===== config.mk =====
export PLATFORM = ihp-sg13g2
export DESIGN_NAME = csa_pipe_adder
export DESIGN_NICKNAME = d
export VERILOG_FILES = /design/src/rtl/csa_pkg.sv /design/src/rtl/csa_segment.sv /design/src/rtl/csa_pipe_adder.sv
export SDC_FILE = /design/constraint.sdc
export NUM_CORES = 1
export LEC_CHECK = 0
export BUFFER_PORTS_ARGS = -buffer_cell sg13g2_buf_2
export CAP_MARGIN = 20
export CELL_PAD_IN_SITES_DETAIL_PLACEMENT = 0
export CELL_PAD_IN_SITES_GLOBAL_PLACEMENT = 1
export CORE_MARGIN = 24
export CORE_UTILIZATION = 35
export CTS_CLUSTER_DIAMETER = 120
export DETAILED_ROUTE_END_ITERATION = 16
export PLACE_DENSITY_LB_ADDON = 0.05
export SETUP_SLACK_MARGIN = 0.02
export SYNTH_ARGS = -nofsm -noshare
export SYNTH_HDL_FRONTEND = slang
export SYNTH_SLANG_ARGS = --single-unit

===== constraint.sdc =====
create_clock -name clock -period 4.7 [get_ports clock]
set_clock_uncertainty 0.05 [all_clocks]
set_input_delay 0.47 -clock clock [delete_from_list [all_inputs] [get_ports clock]]
set_output_delay 0.47 -clock clock [all_outputs]
set_load 0.02 [all_outputs]

===== src/rtl/csa_pkg.sv =====
// rtl/csa_pkg.sv - shared constants and elaboration helpers for the pipelined carry-select adder
package csa_pkg;

    localparam logic OP_ADD = 1'b0;
    localparam logic OP_SUB = 1'b1;

    function automatic int seg_w(input int width, input int stages);
        return (stages > 0) ? width / stages : width;
    endfunction

    // Segments must split evenly into whole carry-select blocks
    function automatic bit cfg_ok(input int width, input int block, input int stages);
        return (stages >= 1) && (block >= 1) && (width >= 1) &&
               ((width % (stages * block)) == 0);
    endfunction

endpackage


===== src/rtl/csa_segment.sv =====
// rtl/csa_segment.sv - combinational carry-select adder for one pipeline segment (c_msb only with CSA_OVERFLOW_EN)
module csa_segment #(
    parameter int SEG_W = 16,
    parameter int BLOCK = 4
) (
    input  logic [SEG_W-1:0] a,
    input  logic [SEG_W-1:0] b,
    input  logic             cin,
    output logic [SEG_W-1:0] sum,
    output logic             cout
`ifdef CSA_OVERFLOW_EN
    ,
    output logic             c_msb
`endif
);

    localparam int NB = SEG_W / BLOCK;

    logic [NB:0] c;

    assign c[0] = cin;

    for (genvar j = 0; j < NB; j++) begin : g_blk
        logic [BLOCK-1:0] ab;
        logic [BLOCK-1:0] bb;

        assign ab = a[j*BLOCK +: BLOCK];
        assign bb = b[j*BLOCK +: BLOCK];

        if (j == 0) begin : g_direct
            logic [BLOCK:0] s;
            assign s = {1'b0, ab} + {1'b0, bb} + {{BLOCK{1'b0}}, c[0]};
            assign sum[j*BLOCK +: BLOCK] = s[BLOCK-1:0];
            assign c[j+1] = s[BLOCK];
        end else begin : g_select
            // Both carry hypotheses are ready before the block carry arrives
            logic [BLOCK:0] s0;
            logic [BLOCK:0] s1;
            assign s0 = {1'b0, ab} + {1'b0, bb};
            assign s1 = {1'b0, ab} + {1'b0, bb} + {{BLOCK{1'b0}}, 1'b1};
            assign sum[j*BLOCK +: BLOCK] = c[j] ? s1[BLOCK-1:0] : s0[BLOCK-1:0];
            assign c[j+1] = c[j] ? s1[BLOCK] : s0[BLOCK];
        end
    end

    assign cout = c[NB];

`ifdef CSA_OVERFLOW_EN
    assign c_msb = a[SEG_W-1] ^ b[SEG_W-1] ^ sum[SEG_W-1];
`endif

endmodule


===== src/rtl/csa_pipe_adder.sv =====
// rtl/csa_pipe_adder.sv - pipelined carry-select adder/subtractor, one segment per stage; CSA_OVERFLOW_EN adds ovf
module csa_pipe_adder
    import csa_pkg::*;
#(
    parameter int WIDTH  = 32,
    parameter int BLOCK  = 4,
    parameter int STAGES = 2
) (
    input  logic             clock,
    input  logic             reset,
    input  logic             in_valid,
    output logic             in_ready,
    input  logic [WIDTH-1:0] a,
    input  logic [WIDTH-1:0] b,
    input  logic             cin,
    input  logic             sub,
    output logic             out_valid,
    input  logic             out_ready,
    output logic [WIDTH-1:0] sum,
    output logic             cout
`ifdef CSA_OVERFLOW_EN
    ,
    output logic             ovf
`endif
);

    localparam int SEG = seg_w(WIDTH, STAGES);

    if (!cfg_ok(WIDTH, BLOCK, STAGES)) begin : g_cfg_err
        $error("csa_pipe_adder: WIDTH must be a multiple of STAGES*BLOCK and STAGES >= 1");
    end

    logic             adv;
    logic [WIDTH-1:0] b_eff;

    logic             v_i [STAGES];
    logic             c_i [STAGES];
    logic [WIDTH-1:0] a_i [STAGES];
    logic [WIDTH-1:0] b_i [STAGES];
    logic [WIDTH-1:0] s_i [STAGES];

    logic             v_q [STAGES];
    logic             c_q [STAGES];
    logic [WIDTH-1:0] a_q [STAGES];
    logic [WIDTH-1:0] b_q [STAGES];
    logic [WIDTH-1:0] s_q [STAGES];

    logic [SEG-1:0]   seg_sum [STAGES];
    logic             seg_c   [STAGES];
`ifdef CSA_OVERFLOW_EN
    logic             seg_cm  [STAGES];
    logic             ovf_q;
`endif

    // Whole pipeline moves as one; a full stall freezes every stage including bubbles
    assign adv      = ~out_valid | out_ready;
    assign in_ready = adv;

    // Subtraction folds into the add by inverting b once at entry; later stages never see sub
    assign b_eff = (sub == OP_SUB) ? ~b : b;

    for (genvar k = 0; k < STAGES; k++) begin : g_stage
        if (k == 0) begin : g_head
            assign v_i[k] = in_valid;
            assign c_i[k] = cin;
            assign a_i[k] = a;
            assign b_i[k] = b_eff;
            assign s_i[k] = '0;
        end else begin : g_link
            assign v_i[k] = v_q[k-1];
            assign c_i[k] = c_q[k-1];
            assign a_i[k] = a_q[k-1];
            assign b_i[k] = b_q[k-1];
            assign s_i[k] = s_q[k-1];
        end

        csa_segment #(
            .SEG_W (SEG),
            .BLOCK (BLOCK)
        ) u_seg (
            .a     (a_i[k][k*SEG +: SEG]),
            .b     (b_i[k][k*SEG +: SEG]),
            .cin   (c_i[k]),
            .sum   (seg_sum[k]),
            .cout  (seg_c[k])
`ifdef CSA_OVERFLOW_EN
            ,
            .c_msb (seg_cm[k])
`endif
        );

        always_ff @(posedge clock) begin
            if (reset) begin
                v_q[k] <= 1'b0;
                c_q[k] <= 1'b0;
                a_q[k] <= '0;
                b_q[k] <= '0;
                s_q[k] <= '0;
            end else if (adv) begin
                v_q[k] <= v_i[k];
                c_q[k] <= seg_c[k];
                a_q[k] <= a_i[k];
                b_q[k] <= b_i[k];
                s_q[k] <= s_i[k];
                s_q[k][k*SEG +: SEG] <= seg_sum[k];
            end
        end
    end

`ifdef CSA_OVERFLOW_EN
    always_ff @(posedge clock) begin
        if (reset) begin
            ovf_q <= 1'b0;
        end else if (adv) begin
            ovf_q <= seg_cm[STAGES-1] ^ seg_c[STAGES-1];
        end
    end

    assign ovf = ovf_q;
`endif

    assign out_valid = v_q[STAGES-1];
    assign sum       = s_q[STAGES-1];
    assign cout      = c_q[STAGES-1];

endmodule


==> impl_metrics.env, run 1 <==
export IMPL_path_clk_slew_ns=0.03
export IMPL_power_density_mw_per_mm2=172
export IMPL_grt_usage_pct=6.05
export IMPL_grt_max_degree=17
export IMPL_ys_ff_latch=84
export IMPL_synth_warnings=1
export IMPL_min_delay_path_depth=2
export IMPL_clock_fmax_ghz=0.435
export IMPL_crit_chain="buf_2 -> buf_1 -> inv_2 -> buf_1 -> a22oi_1 -> xnor2_1 -> a221oi_1 -> a21oi_2 -> o21ai_1 -> a221oi_1 -> o21ai_1 -> nand4_1 -> a221oi_1"
export IMPL_seqPwrFrac_pct=50.2
export IMPL_die_h_um=222
export IMPL_worstMarginPinSlew_ns=0.407
export IMPL_cp_max_fo=8
export IMPL_arrival_ns=2.41
export IMPL_slowest_delay_ns=0.24
export IMPL_dp_hpwl_um=18100
export IMPL_violations="fanout limit"
export IMPL_final_cell_mix="nand2_1 (123), buf_2 (104), nor2_1 (92), dfrbpq_1 (84), tiehi (84)"
export IMPL_placed_area_mm2=0.0119
export IMPL_vdd_drop_max_mv=3.47
export IMPL_layout_commonest_cell="nand2_1"
export IMPL_final_antenna_net_count=0
export IMPL_post_place_cells=937
export IMPL_power_total_mw=2.18
export IMPL_fin_cells=966
export IMPL_worst_path_most_repeated_cell="a221oi_1"
export IMPL_rsz0062_at_grt="false"
export IMPL_max_cap_viol_count=0
export IMPL_syn_inst=755
export IMPL_grt_overflow_total=0
export IMPL_rows=45
export IMPL_clockBufferDepth=2
export IMPL_ys_seq_area_share_pct=38.8
export IMPL_cts_sinks=84
export IMPL_finalCritPeriodShare_pct=49.0
export IMPL_cp_startpoint="sub"
export IMPL_die_width_um=222
export IMPL_clock_latency_ns=0.29
export IMPL_via_per_inst=5.47
export IMPL_area_growth_pct=19.9
export IMPL_antenna_found_initial=0
export IMPL_tapCellCount=0
export IMPL_fin_area_mm2=0.0127
export IMPL_start_util_pct=35.9
export IMPL_syn_area_mm2=0.0106
export IMPL_place_gp_congestion=0.502
export IMPL_dr_first_iter_drc_count=205
export IMPL_antenna_cells=0
export IMPL_switching_share_pct=21.2
export IMPL_htree_levels=4
export IMPL_hold_class="flop to flop"
export IMPL_status="complete, but fails checks"
export IMPL_crit_type="input port to flop"
export IMPL_grt_pass1_vias=5415
export IMPL_nets=1026
export IMPL_core_area_mm2=0.0296
export IMPL_r2r_cells=11
export IMPL_start_kind="input port"
export IMPL_fin_setup_tns_ns=0
export IMPL_p_leak_nw=1100
export IMPL_grt_pass1_wl_um=34700
export IMPL_via_count=5283
export IMPL_required_ns=4.81
export IMPL_p_int_mw=1.72
export IMPL_fanout_violations=1
export IMPL_dieArea_mm2=0.0493
export IMPL_clockRootBuffer="buf_8"
export IMPL_ys_types=37
export IMPL_p_switching_mw=0.464
export IMPL_combPwrFrac_pct=14.7
export IMPL_hold_buffers=0
export IMPL_routed_wirelength_um=22100
export IMPL_cts_tree="built"
export IMPL_critPathBufInv=4
export IMPL_cp_top_family="compound AO/OA/AOI/OAI gates"
export IMPL_dr_pass1_iters=4
export IMPL_cts_buffers=17
export IMPL_maxSlewHeadroom_pct=83.8
export IMPL_avgSynthCellArea_um2=14.1
export IMPL_cts_resized=0
export IMPL_port_buffers=104
export IMPL_p_clk_share_pct=35.0
export IMPL_cpMaxStageDelayCell="a221oi_1"
export IMPL_fin_crit_ns=2.30
export IMPL_io_pins=105
export IMPL_hold_viol=0
export IMPL_layout_drive_gt1_share_pct=13.5
export IMPL_drv_slew=0
export IMPL_detail_route_wl_per_cell_um=22.9
export IMPL_min_from="s_q[1][0]"
export IMPL_critPathCaptureType="flop"
export IMPL_cts_setup_buffers=0
export IMPL_drc=0
export IMPL_crit_cells=13
export IMPL_rr_startpoint="a_q[0][19]"
export IMPL_final_setup_viol_count=0
[synthesized netlist by cell type (all sizes together)]
master    n  share of area, %
a21o      8              0.96
a21oi    74               6.4
a221oi   12               1.6
a22oi    10               1.0
and2     19               1.6
and3      4              0.48
buf      53               5.7
dfrbpq   84                39
inv      20               1.1
mux2      2              0.36
mux4      1              0.36
nand2   123               8.4
nand2b   17               1.5
nand3    16               1.4
nand3b    6              0.72
nand4     3              0.31
nor2     92               6.3
nor2b    14               1.2
nor3     42               3.6
nor4      4              0.51
o21ai    48               4.1
or2       8              0.74
or3       3              0.36
or4       1              0.14
tiehi     1             0.068
xnor2    57               7.8
xor2     33               4.5
[power groups by stage]
stage / registers, mW / clock network (mW) / logic, mW
3_3_place_gp: 1.10 / 0 / 0.321
5_1_grt: 1.10 / 0.810 / 0.363
4_1_cts: 1.10 / 0.781 / 0.327
2_1_floorplan: 1.11 / 0 / 0.226
3_5_place_dp: 1.11 / 0 / 0.325
6_report: 1.10 / 0.765 / 0.322
[state kept, by name, summed over array words and instances, names as in the netlist]
register	cells
a_q	16
c_q	2
v_q	2
s_q	48
b_q	16
[per-stage QoR]
stage | worst slack [ns] | hold slack (ns) | util (%)
after floorplan | 2.52 | 0.218 | -
after global placement | 2.13 | 0.233 | 40.3
after detailed placement | 2.08 | 0.236 | 40.3
after CTS | 2.39 | 0.242 | 43.0
after global routing | 2.15 | 0.259 | 43.0
final | 2.40 | 0.242 | 43.0
[cells by family after synthesis]
kind of cell / synth area share (%)
flops: 38.8
other cells: 0.0684
simple gates: 27.2
buf+inv: 6.77
compound gates: 14.2
mux: 0.718
xor+xnor: 12.3
[metal layers]
metal | vias to the layer above | share of wire [%] | wire (um) | GRT usage (%)
Metal5 | - | 0 | 0 | 0
Metal4 | 0 | 0.85 | 188 | 0
Metal1 | 2896 | - | - | -
Metal2 | 2336 | 57 | 12600 | 15.7
Metal3 | 51 | 42 | 9280 | 9.20
[path summary, 6_finish.rpt]
kind	end	slack, ns
max reg2reg	s_q[1][31]	2.65
min reg2reg	s_q[1][0]	0.24
max	s_q[0][11]	2.40
min	s_q[1][0]	0.24
[area by class of cell]
type	count	area (um^2)
clock buffer	17	749
multi-input combinational	597	5770
sequential	84	4120
inverter	20	116
clock inverter	12	65.3
tie	84	610
fill	1919	16800
timing repair buffer	152	1290
[worst reg2reg max path, stage by stage, from the launching register on]
cell and delay (ns):
dfrbpq_1 0.22, a22oi_1 0.13, nand2b_1 0.08, a21oi_1 0.21, nor4_1 0.11, nor4_1 0.35
o21ai_1 0.18, a22oi_1 0.15, o21ai_1 0.12, a21oi_1 0.11, mux2_1 0.18, nand3b_1 0.05
Note: power is estimated with default switching activity, not from simulation.
==> inputs of run 2 (changes only) <==
Clock period 4.7 ns to 2.3 ns, I/O delays scaled along.
==> impl_metrics.env, run 2 (synthesis gave the netlist of run 1 again) <==
export IMPL_antenna_cells=0
export IMPL_cts_resized=0
export IMPL_top_usage_layer="Metal2"
export IMPL_htree_levels=4
export IMPL_vdd_drop_max_mv=5.71
export IMPL_drt_metal2_wl_um=12100
export IMPL_dr_wl_metal4_um=322
export IMPL_worstMarginPinSlew_ns=0.339
export IMPL_place_gp_congestion=0.496
export IMPL_grt_max_degree=17
export IMPL_p_switching_mw=0.929
export IMPL_min_delay_path_depth=2
export IMPL_top_regs="s_q: 48 flops, a_q: 16 flops, b_q: 16 flops"
export IMPL_grt_overflow_total=0
export IMPL_layout_commonest_cell="nand2_1"
export IMPL_start_kind="input port"
export IMPL_hold_class="input port to flop"
export IMPL_via_per_inst=5.46
export IMPL_port_buffers=104
export IMPL_core_area_mm2=0.0296
export IMPL_routed_wirelength_um=21800
export IMPL_grt_usage_pct=6.02
export IMPL_grtUsagemetal3_pct=9.22
export IMPL_cts_buffers=17
export IMPL_via_count=5339
export IMPL_io_pins=105
export IMPL_path_clk_slew_ns=0.03
export IMPL_r2r_cells=11
export IMPL_grt_pass1_wl_um=34200
export IMPL_fanout_violations=1
export IMPL_antenna_found_initial=0
export IMPL_postLayoutCoreUtil_pct=43.3
export IMPL_violations="fanout limit"
export IMPL_regToRegSetupSlack_ns=0.40
export IMPL_area_growth_pct=20.7
export IMPL_final_antenna_net_count=0
export IMPL_final_cell_mix="nand2_1 (123), buf_2 (106), nor2_1 (92), dfrbpq_1 (84), tiehi (84)"
export IMPL_post_place_cells=949
export IMPL_regMostFlops="s_q"
export IMPL_grt_pass1_vias=5443
export IMPL_fin_setup_tns_ns=0
export IMPL_fill_cells=1915
export IMPL_drv_slew=0
export IMPL_nets=1038
export IMPL_required_ns=2.41
export IMPL_dr_pass1_iters=4
export IMPL_drc=0
export IMPL_cts_sinks=84
export IMPL_fin_cells=978
export IMPL_arrival_ns=2.02
export IMPL_die_width_um=222
export IMPL_maxSlewHeadroom_pct=86.5
export IMPL_dieArea_mm2=0.0493
export IMPL_hold_buffers=0
export IMPL_p_clk_share_pct=34.8
export IMPL_power_density_mw_per_mm2=347
export IMPL_final_setup_viol_count=0
export IMPL_finalCritPeriodShare_pct=82.9
export IMPL_hold_path_endpoint="a_q[0][30]"
export IMPL_clockBufferDepth=2
export IMPL_rr_startpoint="a_q[0][22]"
export IMPL_clockRootBuffer="buf_8"
export IMPL_switching_share_pct=20.9
export IMPL_dp_hpwl_um=17900
export IMPL_clock_latency_ns=0.30
export IMPL_grtUsagemetal4_pct=0.0270
export IMPL_crit_type="input port to flop"
export IMPL_tapCellCount=0
export IMPL_p_leak_nw=1090
export IMPL_clock_fmax_ghz=0.525
export IMPL_seqPwrFrac_pct=50.4
export IMPL_rows=45
export IMPL_detail_route_wl_per_cell_um=22.3
export IMPL_hold_viol=0
export IMPL_die_h_um=222
export IMPL_largest_reg_flops=48
export IMPL_fin_crit_ns=1.91
export IMPL_rsz0062_at_grt="false"
export IMPL_p_int_mw=3.52
export IMPL_gr_usage_metal2_pct=15.5
export IMPL_cts_tree="built"
export IMPL_cp_max_fo=7
export IMPL_cts_setup_buffers=0
export IMPL_critPathCaptureType="flop"
export IMPL_start_util_pct=35.9
export IMPL_dr_first_iter_drc_count=184
export IMPL_route_metal3_wl_um=9380
export IMPL_r2r_end="s_q[1][31]"
export IMPL_status="complete, but fails checks"
export IMPL_layout_drive_gt1_share_pct=13.5
export IMPL_min_from="reset"
export IMPL_combPwrFrac_pct=14.8
export IMPL_max_cap_viol_count=0
-- run 2: cell types whose count changed in the layout (fill, tap and decap cells not counted), sizes merged --
cell  previous run  this run
buf            169       181
-- run 2: area by class of cell --
| class | count | area [um^2] | area share [%] |
|---|---|---|---|
| Clock buffer | 17 | 749 | 5.85 |
| Multi-Input combinational cell | 597 | 5770 | 45.0 |
| Inverter | 20 | 116 | 0.907 |
| Tie cell | 84 | 610 | 4.76 |
| Sequential cell | 84 | 4120 | 32.1 |
| Clock inverter | 12 | 65.3 | 0.510 |
| Timing Repair Buffer | 164 | 1380 | 10.8 |
-- run 2: worst max path at each step --
stage	startpoint	end	slack, ns	cells after the start
floorplan	a[5]	s_q[0][11]	0.36	12
global placement	sub	s_q[0][15]	0.18	15
detailed placement	a[4]	s_q[0][11]	0.11	12
CTS	b_q[0][22]	s_q[1][31]	0.41	11
global route	b_q[0][22]	s_q[1][31]	0.17	11
finish	a[4]	s_q[0][11]	0.39	12
-- run 2: layer usage --
metal	vias to the layer above	share of wire, %
Metal1	2930	-
Metal5	-	0.014
Metal3	62	43
Metal4	2	1.5
Metal2	2345	55
-- run 2: metrics by stage --
stage | worst slack (ns) | cell area, um^2 | power [mW] | hold slack (ns)
2_1_floorplan | 0.359 | 11200 | 2.73 | 0.218
3_3_place_gp | 0.180 | 12000 | 2.92 | 0.233
3_5_place_dp | 0.109 | 12000 | 2.93 | 0.239
4_1_cts | 0.405 | 12800 | 4.50 | 0.0338
5_1_grt | 0.174 | 12800 | 4.65 | 0.0369
6_report | 0.394 | 12800 | 4.45 | 0.0478
-- run 2: worst max-delay path, cell delays in order --
cell	delay, ns
buf_2	0.09
xnor2_1	0.23
nand4_1	0.20
a21oi_1	0.11
o21ai_1	0.08
a221oi_1	0.27
a21oi_2	0.17
o21ai_1	0.14
a221oi_1	0.10
o21ai_1	0.11
nand4_1	0.13
a221oi_1	0.14
-- run 2: power by group through the flow --
| stage | clock network (mW) | logic, mW | registers (mW) |
|---|---|---|---|
| 2_1_floorplan | 0 | 0.461 | 2.27 |
| 3_3_place_gp | 0 | 0.663 | 2.26 |
| 3_5_place_dp | 0 | 0.669 | 2.26 |
| 4_1_cts | 1.58 | 0.672 | 2.24 |
| 5_1_grt | 1.65 | 0.744 | 2.26 |
| 6_report | 1.55 | 0.660 | 2.24 |
==> inputs of run 3 (changes only) <==
Clock period 2.3 ns to 1.9 ns, I/O delays scaled along.
==> impl_metrics.env, run 3 (synthesis gave the netlist of run 1 again) <==
export IMPL_violations="fanout limit"
export IMPL_port_buffers=104
export IMPL_layout_commonest_cell="nand2_1"
export IMPL_dr_pass1_iters=4
export IMPL_p_switching_mw=1.16
export IMPL_area_growth_pct=26.1
export IMPL_critPathCaptureType="flop"
export IMPL_drc=0
export IMPL_rsz0062_at_grt="false"
export IMPL_via_per_inst=5.35
export IMPL_cp_startpoint="b_q[0][19]"
export IMPL_routed_wirelength_um=22600
export IMPL_die_width_um=222
export IMPL_cpMaxStageDelayCell="dfrbpq_1"
export IMPL_start_kind="flop"
export IMPL_clockBufferDepth=2
export IMPL_grt_pass1_wl_um=35400
export IMPL_clock_latency_ns=0.30
export IMPL_fin_crit_ns=1.72
export IMPL_power_total_mw=5.46
export IMPL_dr_first_iter_drc_count=213
export IMPL_fanout_violations=1
export IMPL_hold_viol=0
export IMPL_post_place_cells=993
export IMPL_grt_overflow_total=0
export IMPL_grt_usage_pct=6.16
export IMPL_whs_ns=0.0243
export IMPL_antenna_found_initial=0
export IMPL_clockRootBuffer="buf_8"
export IMPL_top_regs="s_q: 48 flops, a_q: 16 flops, b_q: 16 flops"
export IMPL_fin_cells=1033
export IMPL_rr_startpoint="b_q[0][19]"
export IMPL_clock_fmax_ghz=0.581
export IMPL_final_antenna_net_count=0
export IMPL_status="complete, but fails checks"
export IMPL_htree_levels=4
export IMPL_via_count=5531
export IMPL_crit_chain="a22oi_1 -> nand2b_1 -> a21oi_2 -> nor4_2 -> nor4_2 -> o21ai_1 -> a22oi_1 -> o21ai_1 -> a21oi_2 -> mux2_1 -> nand3b_1"
export IMPL_finalCritPeriodShare_pct=90.6
export IMPL_tapCellCount=0
export IMPL_dieArea_mm2=0.0493
export IMPL_switching_share_pct=21.2
export IMPL_arrival_ns=1.85
export IMPL_die_h_um=222
export IMPL_required_ns=2.03
export IMPL_final_cell_mix="nand2_1 (120), buf_2 (109), buf_1 (102), nor2_1 (92), tiehi (84)"
export IMPL_final_setup_viol_count=0
export IMPL_antenna_cells=0
export IMPL_max_cap_viol_count=0
export IMPL_start_util_pct=35.9
export IMPL_detail_route_wl_per_cell_um=21.9
export IMPL_hold_class="input port to flop"
export IMPL_cts_sinks=84
export IMPL_p_int_mw=4.30
export IMPL_cts_buffers=17
export IMPL_core_area_mm2=0.0296
export IMPL_grt_max_degree=17
export IMPL_drv_slew=0
export IMPL_postLayoutCoreUtil_pct=45.3
export IMPL_p_leak_nw=1070
export IMPL_layout_drive_gt1_share_pct=14.9
export IMPL_crit_type="flop to flop"
export IMPL_min_from="a[17]"
export IMPL_p_clk_share_pct=34.5
export IMPL_place_gp_congestion=0.490
export IMPL_cp_max_fo=5
export IMPL_path_clk_slew_ns=0.03
export IMPL_slowest_delay_ns=0.22
export IMPL_combPwrFrac_pct=15.9
export IMPL_grt_pass1_vias=5721
export IMPL_vdd_drop_max_mv=7.21
export IMPL_worstMarginPinSlew_ns=0.275
export IMPL_dp_hpwl_um=18300
export IMPL_maxSlewHeadroom_pct=89.0
export IMPL_fin_setup_tns_ns=0
export IMPL_rows=45
export IMPL_largest_reg_flops=48
export IMPL_regMostFlops="s_q"
export IMPL_cts_tree="built"
export IMPL_seqPwrFrac_pct=49.7
export IMPL_nets=1093
export IMPL_power_density_mw_per_mm2=408
export IMPL_io_pins=105
-- run 3: cell count changes in the layout (fill, tap and decap cells not counted), moves of 2 or more --
cell / before / now
a21oi_1: 72 / 70
nor3_1: 42 / 40
dfrbpq_1: 84 / 80
buf_2: 106 / 109
nor4_1: 3 / 0
a21oi_2: 2 / 4
dlygate4sd3_1: 0 / 6
dfrbpq_2: 0 / 4
nand2_2: 0 / 3
nor3_2: 0 / 2
nor4_2: 1 / 4
buf_8: 1 / 3
nand2_1: 123 / 120
buf_1: 58 / 102
-- run 3: worst paths after layout --
path	endpoint	slack, ns	cells past startpoint
min	a_q[0][17]	0.02	3
max reg2reg	s_q[1][31]	0.18	11
max	s_q[1][31]	0.18	11
min reg2reg	v_q[1]	0.24	2
-- run 3: area by class of cell --
cell class / instances / area, um^2
Clock buffer: 17 / 749
Sequential cell: 84 / 4120
Multi-Input combinational cell: 597 / 5840
Tie cell: 84 / 610
Fill cell: 1869 / 16200
Inverter: 20 / 118
Timing Repair Buffer: 219 / 1870
Clock inverter: 12 / 65.3
-- run 3: layer usage --
layer	wire, um	vias up	global-route usage, %
Metal5	0	-	0
Metal4	380	0	0.0989
Metal3	9440	83	9.39
Metal2	12800	2405	15.9
Metal1	-	3043	-
-- run 3: power by group through the flow --
stage                     clock [mW]  sequential, mW  combinational (mW)
final                           1.88            2.71               0.866
after global routing            1.99            2.73               0.970
after CTS                       1.93            2.71               0.861
after detailed placement           0            2.73               0.849
after global placement             0            2.73               0.839
after floorplan                    0            2.74               0.559
-- run 3: worst max-delay path, delay by kind of cell (launching register included) --
family           cells  cell delay [ns]
AND/OR/NAND/NOR      4             0.40
flip-flops           1             0.22
AO/OA/AOI/OAI        6             0.77
multiplexers         1             0.16
-- run 3: repair_timing --
action	CTS	global route
hold buffers	6	0
setup buffers	0	5
gates resized for setup	0	16
hold endpoints to repair	6	0
setup endpoints to repair	0	5
-- run 3: through the flow --
step                      setup WS [ns]  area (um^2)
final                             0.178        13400
after global routing            0.00904        13400
after CTS                        0.0411        13300
after detailed placement        -0.0924        12300
after global placement          -0.0484        12300
after floorplan                  0.0223        11200
